### src/rtl/rx_char_buffer.sv
// -----------------------------------------------------------------------------
// rx_char_buffer
//
// Receive-side serial-to-parallel buffer for the UART receiver. Serial bits
// are shifted in on each rising edge of the SRclk strobe. A rising edge of
// charReceived marks the frame as complete: the frame is checked for framing
// errors and {frameErr, data} is queued in a small show-ahead FIFO. The
// processor pops one byte per read pulse.
//
// Frame layout, first bit received first:
//   start(0), DATA_W data bits LSB first, [even parity], stop(1)
//
// Optional feature macro: RX_PARITY_EN
//   When defined, the frame carries an even-parity bit before the stop bit.
//   A sticky parityErr output is added. The byte is queued even when the
//   parity check fails.
//
// Ports:
//   clk          in   system clock, rising edge
//   reset        in   asynchronous active-high reset
//   bitStream    in   serial receive line (clk domain)
//   SRclk        in   shift strobe level; a rising edge samples bitStream
//   charReceived in   frame-complete level; a rising edge captures the frame
//   read         in   processor pop strobe
//   clearStatus  in   clears the sticky overrun (and parityErr) flags
//   dataOut      out  head-of-FIFO data byte, 0 when empty
//   frameErrOut  out  framing-error tag of the head entry, 0 when empty
//   dataValid    out  FIFO not empty
//   full         out  FIFO holds DEPTH entries
//   overrun      out  sticky: a character was dropped because FIFO was full
//   parityErr    out  (RX_PARITY_EN only) sticky parity error
// -----------------------------------------------------------------------------
module rx_char_buffer #(
  parameter int DATA_W = 8,
  parameter int DEPTH  = 4
) (
  input  logic              clk,
  input  logic              reset,
  input  logic              bitStream,
  input  logic              SRclk,
  input  logic              charReceived,
  input  logic              read,
  input  logic              clearStatus,
  output logic [DATA_W-1:0] dataOut,
  output logic              frameErrOut,
  output logic              dataValid,
  output logic              full,
  output logic              overrun
`ifdef RX_PARITY_EN
  ,
  output logic              parityErr
`endif
);

`ifdef RX_PARITY_EN
  localparam int FRAME_W = DATA_W + 3;
`else
  localparam int FRAME_W = DATA_W + 2;
`endif
  localparam int AW = $clog2(DEPTH);
  localparam int CW = AW + 1;
  localparam int EW = DATA_W + 1;

  localparam logic [AW-1:0] PTR_ONE  = AW'(1);
  localparam logic [CW-1:0] CNT_ONE  = CW'(1);
  localparam logic [CW-1:0] CNT_FULL = CW'(DEPTH);

  logic               r_sr_prev;
  logic               r_cr_prev;
  logic [FRAME_W-1:0] r_sr;
  logic [AW-1:0]      r_wptr;
  logic [AW-1:0]      r_rptr;
  logic [CW-1:0]      r_count;
  logic               r_overrun;
  logic [EW-1:0]      r_mem [DEPTH];

  logic               w_shift;
  logic               w_cap;
  logic [FRAME_W-1:0] w_sr_next;
  logic [DATA_W-1:0]  w_data;
  logic               w_ferr;
  logic               w_empty;
  logic               w_full;
  logic               w_pop;
  logic               w_push;
  logic               w_drop;

  // Edge detection on the level strobes
  assign w_shift = SRclk & ~r_sr_prev;
  assign w_cap   = charReceived & ~r_cr_prev;

  // A shift in the capture cycle is applied before the fields are extracted.
  assign w_sr_next = w_shift ? {bitStream, r_sr[FRAME_W-1:1]} : r_sr;
  assign w_data    = w_sr_next[DATA_W:1];
  assign w_ferr    = w_sr_next[0] | ~w_sr_next[FRAME_W-1];

  assign w_empty = (r_count == '0);
  assign w_full  = (r_count == CNT_FULL);
  assign w_pop   = read & ~w_empty;
  // A pop in the same cycle frees a slot, so a capture while full is
  // still accepted in that case.
  assign w_push  = w_cap & (~w_full | w_pop);
  assign w_drop  = w_cap & w_full & ~w_pop;

  always_ff @(posedge clk or posedge reset) begin
    if (reset) begin
      r_sr_prev <= 1'b0;
      r_cr_prev <= 1'b0;
      r_sr      <= '0;
    end else begin
      r_sr_prev <= SRclk;
      r_cr_prev <= charReceived;
      if (w_shift) begin
        r_sr <= w_sr_next;
      end else if (w_cap) begin
        r_sr <= '0;
      end
    end
  end

  always_ff @(posedge clk or posedge reset) begin
    if (reset) begin
      r_wptr  <= '0;
      r_rptr  <= '0;
      r_count <= '0;
    end else begin
      if (w_push) r_wptr <= r_wptr + PTR_ONE;
      if (w_pop)  r_rptr <= r_rptr + PTR_ONE;
      case ({w_push, w_pop})
        2'b10:   r_count <= r_count + CNT_ONE;
        2'b01:   r_count <= r_count - CNT_ONE;
        default: r_count <= r_count;
      endcase
    end
  end

  // FIFO storage carries no reset; outputs are gated by dataValid instead.
  always_ff @(posedge clk) begin
    if (w_push) r_mem[r_wptr] <= {w_ferr, w_data};
  end

  // Set beats clear when a drop coincides with clearStatus.
  always_ff @(posedge clk or posedge reset) begin
    if (reset) begin
      r_overrun <= 1'b0;
    end else if (w_drop) begin
      r_overrun <= 1'b1;
    end else if (clearStatus) begin
      r_overrun <= 1'b0;
    end
  end

`ifdef RX_PARITY_EN
  logic r_parity_err;
  logic w_par_fail;

  // Even parity: data bits plus parity bit must XOR to zero.
  assign w_par_fail = ^{w_data, w_sr_next[DATA_W+1]};

  always_ff @(posedge clk or posedge reset) begin
    if (reset) begin
      r_parity_err <= 1'b0;
    end else if (w_cap && w_par_fail) begin
      r_parity_err <= 1'b1;
    end else if (clearStatus) begin
      r_parity_err <= 1'b0;
    end
  end

  assign parityErr = r_parity_err;
`endif

  assign dataValid   = ~w_empty;
  assign full        = w_full;
  assign overrun     = r_overrun;
  assign dataOut     = w_empty ? '0 : r_mem[r_rptr][DATA_W-1:0];
  assign frameErrOut = w_empty ? 1'b0 : r_mem[r_rptr][DATA_W];

endmodule

### config.mk
export PLATFORM = ihp-sg13g2
export DESIGN_NAME = rx_char_buffer
export DESIGN_NICKNAME = d
export VERILOG_FILES = /design/src/rtl/rx_char_buffer.sv
export SDC_FILE = /design/constraint.sdc
export NUM_CORES = 1
export LEC_CHECK = 0
export CORE_ASPECT_RATIO = 2
export CORE_MARGIN = 20
export CORE_UTILIZATION = 40
export DETAILED_ROUTE_END_ITERATION = 10
export DONT_BUFFER_PORTS = 1
export PLACE_DENSITY = 0.66
export REMOVE_ABC_BUFFERS = 1
export SLEW_MARGIN = 10
export SYNTH_ARGS = -nofsm -noshare
export SYNTH_HDL_FRONTEND = slang
export SYNTH_SLANG_ARGS = --single-unit
### constraint.sdc
create_clock -name clk -period 2.15 [get_ports clk]
set_clock_uncertainty 0.05 [all_clocks]
set_input_delay 0.3225 -clock clk [delete_from_list [all_inputs] [get_ports clk]]
set_output_delay 0.3225 -clock clk [all_outputs]
set_load 0.01 [all_outputs]
### ihp-sg13g2_excerpts/config.mk
# Excerpt of ihp-sg13g2/config.mk
# The design's config.mk overrides what is set with ?=.
export DONT_USE_CELLS += \
sg13g2_lgcp_1 \
sg13g2_sighold \
sg13g2_slgcp_1 \
sg13g2_dfrbp_2
export MIN_ROUTING_LAYER    ?= Metal2
export MAX_ROUTING_LAYER    ?= Metal5
### ihp-sg13g2_excerpts/tech.lef
# Excerpt of ihp-sg13g2/lef/sg13g2_tech.lef
LAYER Metal2
  TYPE ROUTING ;
  DIRECTION VERTICAL ;
  PITCH 0.48 ;
  WIDTH 0.20 ;
END Metal2
LAYER Metal3
  TYPE ROUTING ;
  DIRECTION HORIZONTAL ;
  PITCH 0.42 ;
  WIDTH 0.20 ;
END Metal3
LAYER Metal4
  TYPE ROUTING ;
  DIRECTION VERTICAL ;
  PITCH 0.48 ;
  WIDTH 0.20 ;
END Metal4
LAYER Metal5
  TYPE ROUTING ;
  DIRECTION HORIZONTAL ;
  PITCH 0.42 ;
  WIDTH 0.20 ;
END Metal5
# Excerpt of ihp-sg13g2/lef/sg13g2_stdcell.lef
SITE CoreSite
  CLASS CORE ;
  SIZE 0.48 BY 3.78 ;
END CoreSite
### ihp-sg13g2_excerpts/setRC.tcl
# Excerpt of ihp-sg13g2/setRC.tcl
# Resistance in kohm and capacitance in pF, per um of wire. Final timing uses extracted values instead.
set_layer_rc -layer Metal2 -resistance 2.53519E-03 -capacitance 1.69121E-04
set_layer_rc -layer Metal3 -resistance 1.54329E-03 -capacitance 1.82832E-04
set_layer_rc -layer Metal4 -resistance 6.31424E-04 -capacitance 1.66454E-04
set_layer_rc -layer Metal5 -resistance 6.84051E-04 -capacitance 8.57431E-05
set_wire_rc -signal -resistance 2.07259E-03 -capacitance 1.73072E-04
set_wire_rc -clock -resistance 2.48603E-03 -capacitance 1.44812E-04
### ihp-sg13g2_excerpts/cells.lib
/* An excerpt, not the whole library; the values are those that the flow read. Cells: for some kinds
   of gate, the type with the most total area after synthesis of run 1. It also covers part of the
   worst setup path after layout of run 1. Delay tables are given for some arcs of that path.
   Further tables are examples, with their first few index points only. Everything else is left out.
   */
/* ihp-sg13g2/lib/sg13g2_stdcell_typ_1p20V_25C.lib */
library (sg13g2_stdcell_typ_1p20V_25C) {
  delay_model : table_lookup;
  capacitive_load_unit (1,pf);
  leakage_power_unit : "1pW";
  time_unit : "1ns";
  voltage_unit : "1V";
  nom_temperature : 25;
  nom_voltage : 1.2;
  operating_conditions (sg13g2_stdcell_typ_1p20V_25C) {
    process : 1;
    temperature : 25;
    voltage : 1.2;
  }
  lu_table_template (TIMING_DELAY_7x7ds1) {
    variable_1 : input_net_transition;
    variable_2 : total_output_net_capacitance;
  }
  power_lut_template (passive_POWER_7x1ds1) {
    variable_1 : input_transition_time;
  }
  cell (sg13g2_a21o_1) {
    area : 12.7008;
    cell_leakage_power : 158.296;
    pin (X) {
      direction : "output";
      function : "((A1*A2)+B1)";
    }
    pin (A1) {
      direction : "input";
      capacitance : 0.00271758;
    }
    pin (A2) {
      direction : "input";
      capacitance : 0.00280734;
    }
    pin (B1) {
      direction : "input";
      capacitance : 0.00263163;
    }
  }
  cell (sg13g2_and2_1) {
    area : 9.072;
    cell_leakage_power : 137.61;
    pin (X) {
      direction : "output";
      function : "(A*B)";
      timing () {
        related_pin : "A";
        timing_sense : positive_unate;
        timing_type : combinational;
        cell_fall (TIMING_DELAY_7x7ds1) {
          index_1 ("0.0186, 0.0966, 0.174, 0.3294, 0.6408, 1.263, 2.5074");
          index_2 ("0.001, 0.0234, 0.039, 0.0648, 0.108, 0.18, 0.3");
          values ( \
            "0.0563805, 0.112298, 0.147222, 0.204624, 0.300712, 0.460432, 0.726591", \
            "0.0899375, 0.147249, 0.182314, 0.239771, 0.335786, 0.49548, 0.761665", \
            "0.110853, 0.169767, 0.205039, 0.262522, 0.358589, 0.518246, 0.784509", \
            "0.140165, 0.202738, 0.237988, 0.295713, 0.391837, 0.551474, 0.817923", \
            "0.17905, 0.249424, 0.284744, 0.342241, 0.438109, 0.597907, 0.863936", \
            "0.227488, 0.309959, 0.347951, 0.405457, 0.50094, 0.660734, 0.925887", \
            "0.285461, 0.388652, 0.430163, 0.490395, 0.588358, 0.747735, 1.01289" \
          );
        }
      }
    }
    pin (A) {
      direction : "input";
      capacitance : 0.00254256;
    }
    pin (B) {
      direction : "input";
      capacitance : 0.00253612;
    }
  }
  cell (sg13g2_buf_1) {
    area : 7.2576;
    pin (X) {
      direction : "output";
      function : "A";
      timing () {
        related_pin : "A";
        timing_sense : positive_unate;
        timing_type : combinational;
        cell_fall (TIMING_DELAY_7x7ds1) {
          index_1 ("0.0186, 0.0966, 0.174, 0.3294, 0.6408, 1.263, 2.5074");
          index_2 ("0.001, 0.0234, 0.039, 0.0648, 0.108, 0.18, 0.3");
          values ( \
            "0.0526983, 0.107891, 0.142774, 0.200168, 0.296146, 0.455843, 0.722237", \
            "0.0854813, 0.142136, 0.177085, 0.234525, 0.330515, 0.491617, 0.756459", \
            "0.105421, 0.163464, 0.198522, 0.256115, 0.352066, 0.511884, 0.778005", \
            "0.132725, 0.194589, 0.229552, 0.287209, 0.383192, 0.54323, 0.809102", \
            "0.16867, 0.237272, 0.27227, 0.32979, 0.425438, 0.585066, 0.851331", \
            "0.212305, 0.292907, 0.329177, 0.387075, 0.482603, 0.641712, 0.908017", \
            "0.262584, 0.362418, 0.402889, 0.463657, 0.559591, 0.719389, 0.985341" \
          );
        }
      }
    }
    pin (A) {
      direction : "input";
      capacitance : 0.00226339;
    }
  }
  cell (sg13g2_buf_8) {
    area : 23.5872;
    cell_leakage_power : 692.69;
    pin (X) {
      direction : "output";
      function : "A";
    }
    pin (A) {
      direction : "input";
      capacitance : 0.00856578;
    }
  }
  cell (sg13g2_dfrbpq_1) {
    area : 48.9888;
    cell_leakage_power : 510.516;
    pin (Q) {
      direction : "output";
      function : "IQ";
      timing () {
        related_pin : "CLK";
        timing_sense : non_unate;
        timing_type : rising_edge;
        cell_fall (TIMING_DELAY_7x7ds1) {
          index_1 ("0.0186, 0.0966, 0.174, 0.3294, 0.6408, 1.263, 2.5074");
          index_2 ("0.001, 0.0234, 0.039, 0.0648, 0.108, 0.18, 0.3");
          values ( \
            "0.154285, 0.209118, 0.243731, 0.300859, 0.396453, 0.555453, 0.820278", \
            "0.191894, 0.246853, 0.281603, 0.338701, 0.434144, 0.593605, 0.857955", \
            "0.217177, 0.272107, 0.306819, 0.363899, 0.459339, 0.618299, 0.883161", \
            "0.253708, 0.308658, 0.343414, 0.400468, 0.495945, 0.654813, 0.919667", \
            "0.304544, 0.359502, 0.394272, 0.451322, 0.546755, 0.705678, 0.97054", \
            "0.373717, 0.428682, 0.463415, 0.520528, 0.615938, 0.774976, 1.03977", \
            "0.460282, 0.51517, 0.549932, 0.607023, 0.702482, 0.861511, 1.12629" \
          );
        }
      }
    }
    pin (CLK) {
      direction : "input";
      capacitance : 0.00276968;
      internal_power () {
        rise_power (passive_POWER_7x1ds1) {
          index_1 ("0.0186, 0.0966");
          values ( \
            "0.0110468, 0.0106605" \
          );
        }
      }
    }
    pin (D) {
      direction : "input";
      capacitance : 0.00141962;
    }
    pin (RESET_B) {
      direction : "input";
      capacitance : 0.00508666;
    }
    ff (IQ,IQN) {
      clear : "RESET_B'";
      clocked_on : "CLK";
      next_state : "D";
    }
  }
  cell (sg13g2_mux2_1) {
    area : 18.144;
    cell_leakage_power : 246.339;
    pin (X) {
      direction : "output";
      function : "(!S*A0)+(S*A1)";
    }
    pin (A0) {
      direction : "input";
      capacitance : 0.00278055;
    }
    pin (A1) {
      direction : "input";
      capacitance : 0.00288461;
    }
    pin (S) {
      direction : "input";
      capacitance : 0.00505031;
    }
  }
}
# --- Yosys cells after proc, flatten, opt, wreduce, memory -nomap -nowiden ---
# Memories as Yosys holds them, arrays and structs flattened.
# Index checks and enable logic that the tools add are counted.
classes:
  n_addsub: 4
  n_mul: 0
  div: 0
  magnitude_cmp: 0
  eq_ne: 3
  shift: 0
  muxes: 10
  bitwise: 14
  n_reduce_logical: 4
op_table:
  columns: ["operator", "count"]
  rows:
  - ["two-way mux 10 bit", 3]
  - ["two-way mux 8 bit", 1]
  - ["AND 1 bit", 6]
  - ["inverter 1 bit", 6]
  - ["one-hot mux 3 bit (2 select lines)", 1]
  - ["nonzero test 2 bit", 3]
  - ["two-way mux 1 bit", 5]
  - ["adder 2 x 1 -> 2 bit (second input constant)", 2]
  - ["adder 3 x 1 -> 3 bit (second input constant)", 1]
  - ["== test 3 bit (second input constant)", 1]
  - ["zero test 3 bit", 1]
  - ["subtractor 3 x 1 -> 3 bit (second input constant)", 1]
  - ["== test 2 x 1 -> 1 bit (second input constant)", 1]
  - ["== test 2 bit (second input constant)", 1]
  - ["bitwise OR 1 bit", 2]
totals:
  regBits: 20
  latch_bits: 0
  ram_bits: 36
  romBits: 0
  out_inout_bits: 12
  wordCells: 43
  mem_count: 1
memory_table:
  columns: ["name", "depth", "width", "read_ports", "rd_clocked_by_memory_dff", "wr", "line", "source"]
  rows:
  - ["r_mem", 4, 9, 1, 0, 1, "75", "logic [EW-1:0] r_mem [DEPTH];"]

# --- Logic depth before layout (Yosys ltp) ---
# Gate-level depths: netlist of run 1.
logic_depth:
  ltp_word: 7
  ltp_mapped: 6
  mapped_depth_nobuf: 4

# --- Least setup slack after synthesis of run 1 ---
# OpenSTA, ideal clock, no wires.
synth_path:
  path_kind: "register to output"
  from: "reg r_rptr[0]"
  to: "out dataOut[0]"
  arrival_time_ns: 0.746
  t_required_ns: 1.778
  slack_ns: 1.031
  path_stages_with_launch: 4
  path_cell_list: "dfrbpq_1 -> buf_2 -> mux4_1 -> and2_1"
synth_via:
  elab_chain_len: 2
synth_rtl:
  columns: ["element", "line", "source"]
  rows:
  - ["start: declaration", "72", "logic [AW-1:0] r_rptr;"]
  - ["start signal: assignment", "128", "if (w_pop) r_rptr <= r_rptr + PTR_ONE;"]
  - ["memory (4 x 9 bit)", null, null]
  - ["two-way mux 8 bit", "176", "assign dataOut = w_empty ? '0 : r_mem[r_rptr][DATA_W-1:0];"]
  - ["end: declaration", "44", "output logic [DATA_W-1:0] dataOut,"]
# No other way between the ends.

# --- Final worst setup path of run 1 ---
layout_path:
  from: "reg r_count[0]"
  to: "out dataOut[0]"
layout_via:
  elab_chain_len: 2
layout_rtl:
  columns: ["element", "line", "source"]
  rows:
  - ["start: declaration", "73", "logic [CW-1:0] r_count;"]
  - ["start signal: assignment", "130", "2'b10: r_count <= r_count + CNT_ONE;"]
  - ["start signal: assignment", "131", "2'b01: r_count <= r_count - CNT_ONE;"]
  - ["start signal: assignment", "132", "default: r_count <= r_count;"]
  - ["zero test 3 bit", "97", "assign w_empty = (r_count == '0);"]
  - ["two-way mux 8 bit", "176", null]
# No other way between the ends.

# --- Use of the excerpt's cells after synthesis of run 1 ---
synth_cell_usage:
  columns: ["lib_cell", "count", "total_area_um2"]
  rows:
  - ["dfrbpq_1", 56, 2743.4]
  - ["mux2_1", 43, 780.2]
  - ["and2_1", 19, 172.4]
  - ["buf_8", 5, 117.9]
  - ["a21o_1", 8, 101.6]
  - ["buf_1", 3, 21.8]
  - ["types not in the excerpt (22)", 68, 899.8]
  - ["total", 202, 4837.1]

# --- Cell delays on the worst setup path of the routed design of run 1 ---
# With extracted wires. A load is pins plus wire; the timer also models wire resistance, so a delay can differ from the table's value at that load.
layout_launch:
  path_kind: "register to output"
  launch_clock_arrival_ns: 0.1755
layout_path_arcs:
  columns: ["lib_cell", "pins", "edge_in_out", "wire_delay_in_ns", "input_transition_ns", "fanout", "load_pF", "arc_delay_ns", "out_arrival_ns"]
  rows:
  - ["dfrbpq_1", "CLK -> Q", "rise -> fall", 0.0000, 0.0314, 6, 0.0263, 0.2213, 0.3968]
  - ["nor2_1", "A -> Y", "fall -> rise", 0.0004, 0.0863, 5, 0.0234, 0.1997, 0.5969]
  - ["nand2_1", "B -> Y", "rise -> fall", 0.0002, 0.2054, 6, 0.0393, 0.2766, 0.8737]
  - ["buf_1", "A -> X", "fall -> fall", 0.0012, 0.2393, 8, 0.0494, 0.2340, 1.1089]
  - ["and2_1", "A -> X", "fall -> fall", 0.0017, 0.1589, 1, 0.0136, 0.1394, 1.2500]
layout_path_end:
  arrival_time_ns: 1.2503
  t_required_ns: 1.7775
  slack_ns: 0.5272

==> qor.yml, run 1 <==
critical_path:
  cp-start-kind: "register"
  cp_cell_sequence: "nor2_1 > nand2_1 > buf_1 > and2_1"
  worstReg2RegEnd: "r_mem[1][8]"
  slowest_delay_ns: 0.28
  ff2ff_path_depth: 5
  cp-end-kind: "output port"
  cp_data_arrival_time_ns: 1.25
  critPathRequiredTime_ns: 1.78
  critPathKind: "register to output port"
  worstPathBufferInverterCount: 1
  worstReg2RegStart: "r_count[0]"
  crit_family: "simple AND/OR/NAND/NOR gates"
  cp_max_fo: 8
  cp_slowest_cell: "nand2_1"
  rrSetupSlack_ns: 0.83
clock_network:
  cts.clk_slew.worst_paths_ns: 0.03
  htree_levels: 3
  clockRootBuffer: "buf_8"
  cts.sinks: 56
  cts_hold_buffers: 0
  cts_tree: "done"
  cts-resized-gates: 0
  post-cts-setup-buffers: 0
  insertion_delay_ns: 0.18
  clock_path_buffers: 2
  cts_buffers: 9
worst_hold_path:
  hold_class: "primary input to register"
  hold_depth: 0
  worstHoldEndpoint: "r_sr_prev"
  hp-start: "SRclk"
logic_synthesis:
  synth-seq-area-share: 0.567
  syn_inst: 202
  ys_seq_elements: 56
  synth_flop_cell: "dfrbpq_1"
  yosys_warnings: 1
  synth.area.top_cells: "dfrbpq_1, mux2_1, mux4_1"
  syn-cell-area_sq_um: 4840
  synth_top_cell_area_share: 0.567
  synth_top_cell_by_area: "dfrbpq_1"
  synth_area_per_cell_sq_um: 23.9
  post_synth_num_cell_types: 28
routing:
  ant_nets: 0
  drc_errors: 0
  num_vias: 1531
  avgRoutedWirePerCell_um: 28.7
  wl_um: 7120
  first_pass_iters: 4
  via_per_inst: 6.17
  first_iter_violations: 70
placement:
  hpwlAfterDp_um: 5620
  place.gp.congestion: 0.480
  placed_area_sq_um: 5020
  io_buffers: 0
timing:
  maxSlewHeadroom: 0.860
  period_needed_ns: 1.62
  clock.fmax_ghz: 0.616
  drv_fanout: 0
  fin_setup_tns_ns: 0
  worstMarginPinSlew_ns: 0.351
  hold_viol_final: 0
  slew_violations: 0
  setup_violations: 0
  timing.final.crit_share: 0.755
  rsz0062_at_grt: "false"
floorplan:
  die_h_um: 196
  die_x_um: 118
  start_util: 0.414
  taps: 0
  die_area_sq_um: 23000
  io-pin-count: 19
  rows: 40
  core_sq_um: 11700
pwr:
  powerDensity_nw_per_um2: 545
  ir_worst_vdd_mv: 3.03
  p_leak_nw: 429
  power_w: 0.00285
outcome:
  status: "finished clean"
layout:
  multi_input_area_sq_um: 1870
  seq_area_sq_um: 2740
  num-fill-cells: 678
  final_area_sq_um: 5230
  layout.nets: 257
  syn_to_final_growth_pct: 8.14
  drive_above_1_share: 0.0524
  n_antenna_cell: 0
job:
  cap_violations: 0
global_routing:
  antenna_found_initial: 0
  grt_max_degree: 11
  grt.total_usage: 0.0460
  grt_pass1_vias: 1659
  grt_pass1_wl_um: 11300
  grt_overflow: 0
layout by cell type (no fill, tap or decap), drive strengths merged, types with 2 or more instances in the layout:
| cell type | netlist | final |
|---|---|---|
| a21o | 8 | 8 |
| a21oi | 3 | 3 |
| a22oi | 3 | 3 |
| and2 | 19 | 19 |
| buf | 11 | 22 |
| dfrbpq | 56 | 56 |
| inv | 9 | 9 |
| mux2 | 43 | 43 |
| mux4 | 9 | 9 |
| nand2 | 6 | 6 |
| nand2b | 3 | 3 |
| nand3 | 5 | 5 |
| nand4 | 2 | 2 |
| nor2 | 4 | 4 |
| nor2b | 4 | 4 |
| nor3 | 3 | 3 |
| o21ai | 5 | 5 |
| tiehi | 1 | 36 |
| xnor2 | 4 | 4 |
worst max path at each step:
stage                from          end  slack (ns)  cells past startpoint
6_report       r_count[0]   dataOut[0]        0.53                      4
5_1_grt        r_count[0]   dataOut[0]        0.37                      4
4_1_cts        r_count[0]   dataOut[0]        0.47                      4
3_5_place_dp   r_count[0]   dataOut[0]        0.68                      4
3_3_place_gp   r_count[0]   dataOut[0]        0.65                      4
2_1_floorplan       SRclk  r_mem[2][0]        0.80                      3
worst reg2reg max path, stage delays in order, from the launching register on:
cell and delay [ns]:
dfrbpq_1 0.24, nor2_1 0.13, a21o_1 0.16, nor3_2 0.18
buf_1 0.25, mux2_1 0.21
synth_stat cells, types with 2 or more instances:
cell and instances:
nand4_1 2, a22oi_1 3, a21oi_1 2, nor3_2 2, mux4_1 9, buf_1 3
nor2_1 4, and2_1 19, inv_1 9, buf_8 5, nand2b_1 2, nor2b_1 4
o21ai_1 5, nand3_1 5, xnor2_1 4, nand2_1 6, dfrbpq_1 56, a21o_1 8
mux2_1 43, buf_2 3
area by class of cell:
cell class / count / share of cell area
Inverter: 9 / 0.00937
Multi-Input combinational cell: 125 / 0.358
Tie cell: 36 / 0.0499
Timing Repair Buffer: 13 / 0.0180
Sequential cell: 56 / 0.524
Clock buffer: 9 / 0.0406
per-stage QoR:
step / util / setup WS, ns / instances / hold WS, ns
after floorplan: - / 0.805 / 226 / 0.228
after global placement: 0.430 / 0.652 / 239 / 0.242
after detailed placement: 0.430 / 0.678 / 239 / 0.245
after CTS: 0.448 / 0.473 / 248 / 0.114
after global routing: 0.448 / 0.372 / 248 / 0.102
final: 0.448 / 0.527 / 248 / 0.124
power breakdown:
| group | internal, W | switching [W] | total, W |
|---|---|---|---|
| clock network | 0.000308 | 0.000238 | 0.000547 |
| logic | 0.000337 | 0.000201 | 0.000538 |
| registers | 0.00165 | 0.000113 | 0.00176 |
| total | 0.00230 | 0.000553 | 0.00285 |
logic make-up after synthesis:
group / Yosys count / share of synthesized area
AOI/OAI and AO/OA: 20 / 0.0469
xor gates and xnor gates: 4 / 0.0120
buffers and inverters: 20 / 0.0446
DFF: 56 / 0.567
muxes: 52 / 0.232
other: 1 / 0.00150
and+or+nand+nor: 49 / 0.0957
registers in the layout, indices dropped and copies added, names as in the netlist:
register,cells
r_rptr,2
r_sr_prev,1
r_count,3
r_wptr,2
overrun,1
r_cr_prev,1
r_sr,10
r_mem,36
routing by layer:
metal / share of wire / wire, um / vias to the layer above / track usage
Metal3: 0.39 / 2790 / 21 / 0.0628
Metal2: 0.60 / 4250 / 679 / 0.129
Metal1: - / - / 831 / -
Metal5: 0 / 0 / - / 0
Metal4: 0.011 / 81 / 0 / 0
No activity file was read; power rests on OpenSTA's default activity.
==> inputs of run 2 (changes only) <==
--- a/config.mk
+++ b/config.mk
@@ -10,7 +10,7 @@
 export CORE_UTILIZATION = 40
 export DETAILED_ROUTE_END_ITERATION = 10
 export DONT_BUFFER_PORTS = 1
-export PLACE_DENSITY = 0.66
+export PLACE_DENSITY = 0.69
 export REMOVE_ABC_BUFFERS = 1
 export SLEW_MARGIN = 10
 export SYNTH_ARGS = -nofsm -noshare
==> constraint.sdc (replaced) <==
create_clock -name clk -period 1.3 [get_ports clk]
set_clock_uncertainty 0.05 [all_clocks]
set_input_delay 0.195 -clock clk [delete_from_list [all_inputs] [get_ports clk]]
set_output_delay 0.195 -clock clk [all_outputs]
set_load 0.01 [all_outputs]
==> qor.yml, run 2 (synthesis gave the netlist of run 1 again) <==
outcome:
  status: "finished clean"
routing:
  num_vias: 1550  # +1.2%
  avgRoutedWirePerCell_um: 28.0  # -2.6%
  wl_metal2_um: 4480  # +5.5%
  first_pass_iters: 4  # unchanged
  first_iter_violations: 70  # unchanged
  via_per_inst: 6.03  # -2.3%
  metal4RoutedLength_um: 101  # +25%
  wl_metal3_um: 2600  # -6.6%
  ant_nets: 0  # unchanged
  wl_um: 7190  # +0.98%
  drc_errors: 0  # unchanged
critical_path:
  ff2ff_path_depth: 5  # unchanged
  critPathRequiredTime_ns: 1.05  # -0.73 ns
  cp_slowest_cell: "mux4_1"
  cp-start-kind: "register"
  critPathKind: "register to output port"
  cp_max_fo: 4  # -4
  slowest_delay_ns: 0.26  # -0.02 ns
  cp_data_arrival_time_ns: 0.94  # -0.31 ns
  cp-end-kind: "output port"
  cp_cell_sequence: "buf_1 > mux4_1 > and2_1"
floorplan:
  die_h_um: 196  # unchanged
  taps: 0  # unchanged
  io-pin-count: 19  # unchanged
  die_x_um: 118  # unchanged
  start_util: 0.414  # unchanged
  die_area_sq_um: 23000  # unchanged
  rows: 40  # unchanged
  core_sq_um: 11700  # unchanged
clock_network:
  cts_tree: "done"
  htree_levels: 3  # unchanged
  cts_buffers: 9  # unchanged
  clock_path_buffers: 2  # unchanged
  cts.sinks: 56  # unchanged
  cts.clk_slew.worst_paths_ns: 0.03  # about the same
  insertion_delay_ns: 0.17  # about the same
  clockRootBuffer: "buf_8"
timing:
  rsz0062_at_grt: "false"
  hold_viol_final: 0  # unchanged
  fin_setup_tns_ns: 0  # unchanged
  drv_fanout: 0  # unchanged
  period_needed_ns: 1.19
  worstMarginPinSlew_ns: 0.295  # -0.0565 ns
  slew_violations: 0  # unchanged
  timing.final.crit_share: 0.912
  setup_violations: 0  # unchanged
  clock.fmax_ghz: 0.843
  maxSlewHeadroom: 0.882  # +0.0225
global_routing:
  grt_use_metal3: 0.0571  # -0.00572
  grt_pass1_vias: 1645  # -0.84%
  antenna_found_initial: 0  # unchanged
  metal4_usage: 0  # unchanged
  gr-usage-metal2: 0.134  # +0.00447
  grt_pass1_wl_um: 11300  # -0.57%
  grt.total_usage: 0.0453  # -0.000662
  grt_max_degree: 11  # unchanged
  grt.busiest_layer: "Metal2"
  grt_overflow: 0  # unchanged
pwr:
  powerDensity_nw_per_um2: 894  # +64%
  p_leak_nw: 421  # -2.0%
  ir_worst_vdd_mv: 3.91  # +29%
layout:
  drive_above_1_share: 0.0856  # +0.0332
  top_regs: "r_mem x36, r_sr x10, r_count x3"
  layout.nets: 266  # +3.5%
  syn_to_final_growth_pct: 11.9
  final_cell_mix: "dfrbpq_1, mux2_1, tiehi"
  post-route-util: 0.463  # +0.0155
  top_register: "r_mem"
  final_common_cell: "dfrbpq_1"
  largest_register_ffs: 36  # unchanged
  n_antenna_cell: 0  # unchanged
placement:
  hpwlAfterDp_um: 5720  # +1.9%
  place.gp.congestion: 0.486  # +1.1%
  io_buffers: 0  # unchanged
job:
  cap_violations: 0  # unchanged
worst_hold_path:
  hold_depth: 2  # +2
  hold_class: "primary input to register"
run 2: cell types whose count changed in the layout (fill, tap and decap cells not counted), sizes merged:
cell         change
buf              +7
dlygate4sd3      +2
run 2: layout make-up:
class | instances | area, sq um
Fill cell | 670 | 6270
Sequential cell | 56 | 2740
Multi-Input combinational cell | 125 | 1880
Timing Repair Buffer | 22 | 269
Tie cell | 36 | 261
Clock buffer | 9 | 212
Inverter | 9 | 49.0
run 2: through the flow:
step | hold slack (ns) | std cells | area [sq um] | total power (W) | setup slack [ns]
6_report | 0.0918 | 257 | 5410 | 0.00484 | 0.114
3_5_place_dp | 0.178 | 246 | 5160 | 0.00397 | 0.151
3_3_place_gp | 0.178 | 246 | 5160 | 0.00395 | 0.189
5_1_grt | 0.0857 | 257 | 5410 | 0.00503 | 0.0457
2_1_floorplan | 0.177 | 226 | 4920 | 0.00364 | 0.0824
4_1_cts | 0.0848 | 257 | 5410 | 0.00488 | 0.0112
run 2: layer usage:
metal | up-vias | part of all wire
Metal1 | 847 | -
Metal2 | 681 | 0.62
Metal3 | 22 | 0.36
Metal4 | 0 | 0.014
Metal5 | - | 0
run 2: power breakdown:
group	internal, W	switching, W	total [W]
Sequential	0.00273	0.000148	0.00288
Combinational	0.000645	0.000418	0.00106
Clock	0.000509	0.000386	0.000896
Total	0.00388	0.000953	0.00484
run 2: path summary, 6_finish.rpt:
check	from	endpoint	slack [ns]
setup reg to reg	r_cr_prev	r_mem[2][6]	0.16
setup / recovery	r_rptr[0]	dataOut[6]	0.11
max in group asynchronous	reset	r_sr[4]	0.74
hold reg to reg	r_sr[0]	r_sr[0]	0.26
min in group asynchronous	reset	r_count[2]	0.22
hold / removal	read	r_rptr[0]	0.09
run 2: repair_timing:
action	in CTS	in global routing
setup buffers	0	0
hold endpoints to repair	2	0
endpoints found under the setup margin	6	6
cloned	0	0
gates resized for setup	1	1
hold buffers	2	0
run 2: worst max-delay path: cells and delay by family (launching register included):
family,cells,cell delay (ns)
and+or+nand+nor,1,0.11
buffers and inverters,1,0.16
muxes,1,0.26
DFF,1,0.24
==> inputs of run 3 (changes only) <==
--- a/config.mk
+++ b/config.mk
@@ -7,10 +7,10 @@
 export LEC_CHECK = 0
 export CORE_ASPECT_RATIO = 2
 export CORE_MARGIN = 20
-export CORE_UTILIZATION = 40
+export CORE_UTILIZATION = 55
 export DETAILED_ROUTE_END_ITERATION = 10
 export DONT_BUFFER_PORTS = 1
-export PLACE_DENSITY = 0.69
+export PLACE_DENSITY = 0.87
 export REMOVE_ABC_BUFFERS = 1
 export SLEW_MARGIN = 10
 export SYNTH_ARGS = -nofsm -noshare
==> qor.yml, run 3 (synthesis gave the netlist of run 1 again) <==
pwr:
  powerDensity_nw_per_um2: 849  # -5.0%
  p_leak_nw: 225  # -47%
  ir_worst_vdd_mv: 8.53  # +120%
critical_path:
  cp-end-kind: "output port"
  cp_slowest_cell: "dfrbpq_2"
  cp_data_arrival_time_ns: 0.98  # +0.04 ns
  slowest_delay_ns: 0.27  # about the same
  critPathRequiredTime_ns: 1.05  # about the same
  critPathKind: "register to output port"
  cp_max_fo: 6  # +2
  cp_cell_sequence: "buf_8 > mux4_1 > and2_1"
  ff2ff_path_depth: 5  # unchanged
  cp-start-kind: "register"
floorplan:
  io-pin-count: 19  # unchanged
  die_x_um: 106  # -9.7%
  die_h_um: 173  # -12%
  start_util: 0.572  # +0.158
  die_area_sq_um: 18400  # -20%
  taps: 0  # unchanged
  core_sq_um: 8450  # -28%
  rows: 34  # -15%
layout:
  largest_register_ffs: 36  # unchanged
  top_register: "r_mem"
  top_regs: "r_mem x36, r_sr x10, r_count x3"
  final_cell_mix: "dfrbpq_1, mux2_1, tiehi"
  layout.nets: 269  # +1.1%
  syn_to_final_growth_pct: 9.94
  n_antenna_cell: 0  # unchanged
  drive_above_1_share: 0.0923  # +0.00670
  final_common_cell: "dfrbpq_1"
  post-route-util: 0.629  # +0.166
timing:
  rsz0062_at_grt: "false"
  maxSlewHeadroom: 0.887  # +0.00431
  setup_violations: 0  # unchanged
  hold_viol_final: 0  # unchanged
  drv_fanout: 0  # unchanged
  worstMarginPinSlew_ns: 0.284  # -0.0108 ns
  timing.final.crit_share: 0.940  # +0.0279
  clock.fmax_ghz: 0.818  # -3.0%
  fin_setup_tns_ns: 0  # unchanged
  slew_violations: 0  # unchanged
  period_needed_ns: 1.22  # +0.0363 ns
clock_network:
  clock_path_buffers: 2  # unchanged
  cts_buffers: 9  # unchanged
  post-cts-setup-buffers: 0  # unchanged
  clockRootBuffer: "buf_4"
  insertion_delay_ns: 0.23  # +0.06 ns
  cts.clk_slew.worst_paths_ns: 0.05  # +0.02 ns
  cts_tree: "done"
  cts.sinks: 56  # unchanged
  htree_levels: 3  # unchanged
job:
  cap_violations: 0  # unchanged
routing:
  first_pass_iters: 4  # unchanged
  via_per_inst: 6.21  # +2.9%
  drc_errors: 0  # unchanged
  num_vias: 1614  # +4.1%
  avgRoutedWirePerCell_um: 26.7  # -4.5%
  ant_nets: 0  # unchanged
  wl_um: 6950  # -3.3%
  first_iter_violations: 119  # +70%
global_routing:
  grt_pass1_vias: 1725  # +4.9%
  grt_max_degree: 11  # unchanged
  grt.total_usage: 0.0587  # +0.0134
  antenna_found_initial: 0  # unchanged
  grt_overflow: 0  # unchanged
  grt_pass1_wl_um: 11100  # -1.1%
placement:
  hpwlAfterDp_um: 5550  # -3.1%
  place.gp.congestion: 0.488  # +0.54%
  io_buffers: 0  # unchanged
outcome:
  status: "finished clean"
worst_hold_path:
  hold_class: "primary input to register"
  hold_depth: 2  # unchanged
run 3: path summary, 6_finish.rpt:
path                            start           to  slack [ns]
min                         bitStream      r_sr[9]        0.04
min in group asynchronous       reset      r_sr[8]        0.14
min reg2reg                   r_sr[0]      r_sr[0]        0.26
max in group asynchronous       reset      r_sr[6]        0.80
max                         r_rptr[0]   dataOut[1]        0.08
max reg2reg                r_count[2]  r_mem[0][5]        0.17
run 3: cell type report:
cell class | count | area (sq um)
clock buffer | 9 | 131
timing repair buffer | 25 | 252
fill | 402 | 3130
tie | 36 | 261
inverter | 9 | 49.0
sequential | 56 | 2750
multi-input combinational | 125 | 1880
run 3: layer usage:
layer / track usage / wire length (um)
Metal5: 0 / 0
Metal4: 0.00135 / 262
Metal3: 0.0704 / 2440
Metal2: 0.177 / 4250
run 3: stage by stage:
step           setup WS [ns]  cells  hold slack (ns)  instance area, sq um  total power (W)
2_1_floorplan         0.0824    226            0.177                  4920          0.00364
3_3_place_gp           0.151    249            0.178                  5130          0.00391
3_5_place_dp           0.147    249            0.178                  5130          0.00393
4_1_cts               0.0388    260           0.0236                  5310          0.00453
5_1_grt               0.0119    260           0.0239                  5320          0.00468
6_report              0.0780    260           0.0355                  5320          0.00452
run 3: critical path: cells and delay by family, from the launching register on:
family                 cells  cell delay, ns
buffers and inverters      1            0.13
flip-flops                 1            0.27
multiplexers               1            0.22
AND/OR/NAND/NOR            1            0.11
run 3: power by group:
| part | switching (W) | internal, W | total [W] |
|---|---|---|---|
| combinational | 0.000390 | 0.000645 | 0.00103 |
| clock | 0.000330 | 0.000255 | 0.000586 |
| sequential | 0.000168 | 0.00273 | 0.00290 |
run 3: timing repair:
item                                    CTS  global route
endpoints found under the setup margin    9             9
gates resized for setup                   4             3
hold buffers                              2             0
endpoints found under the hold margin     2             0
gates cloned                              0             0
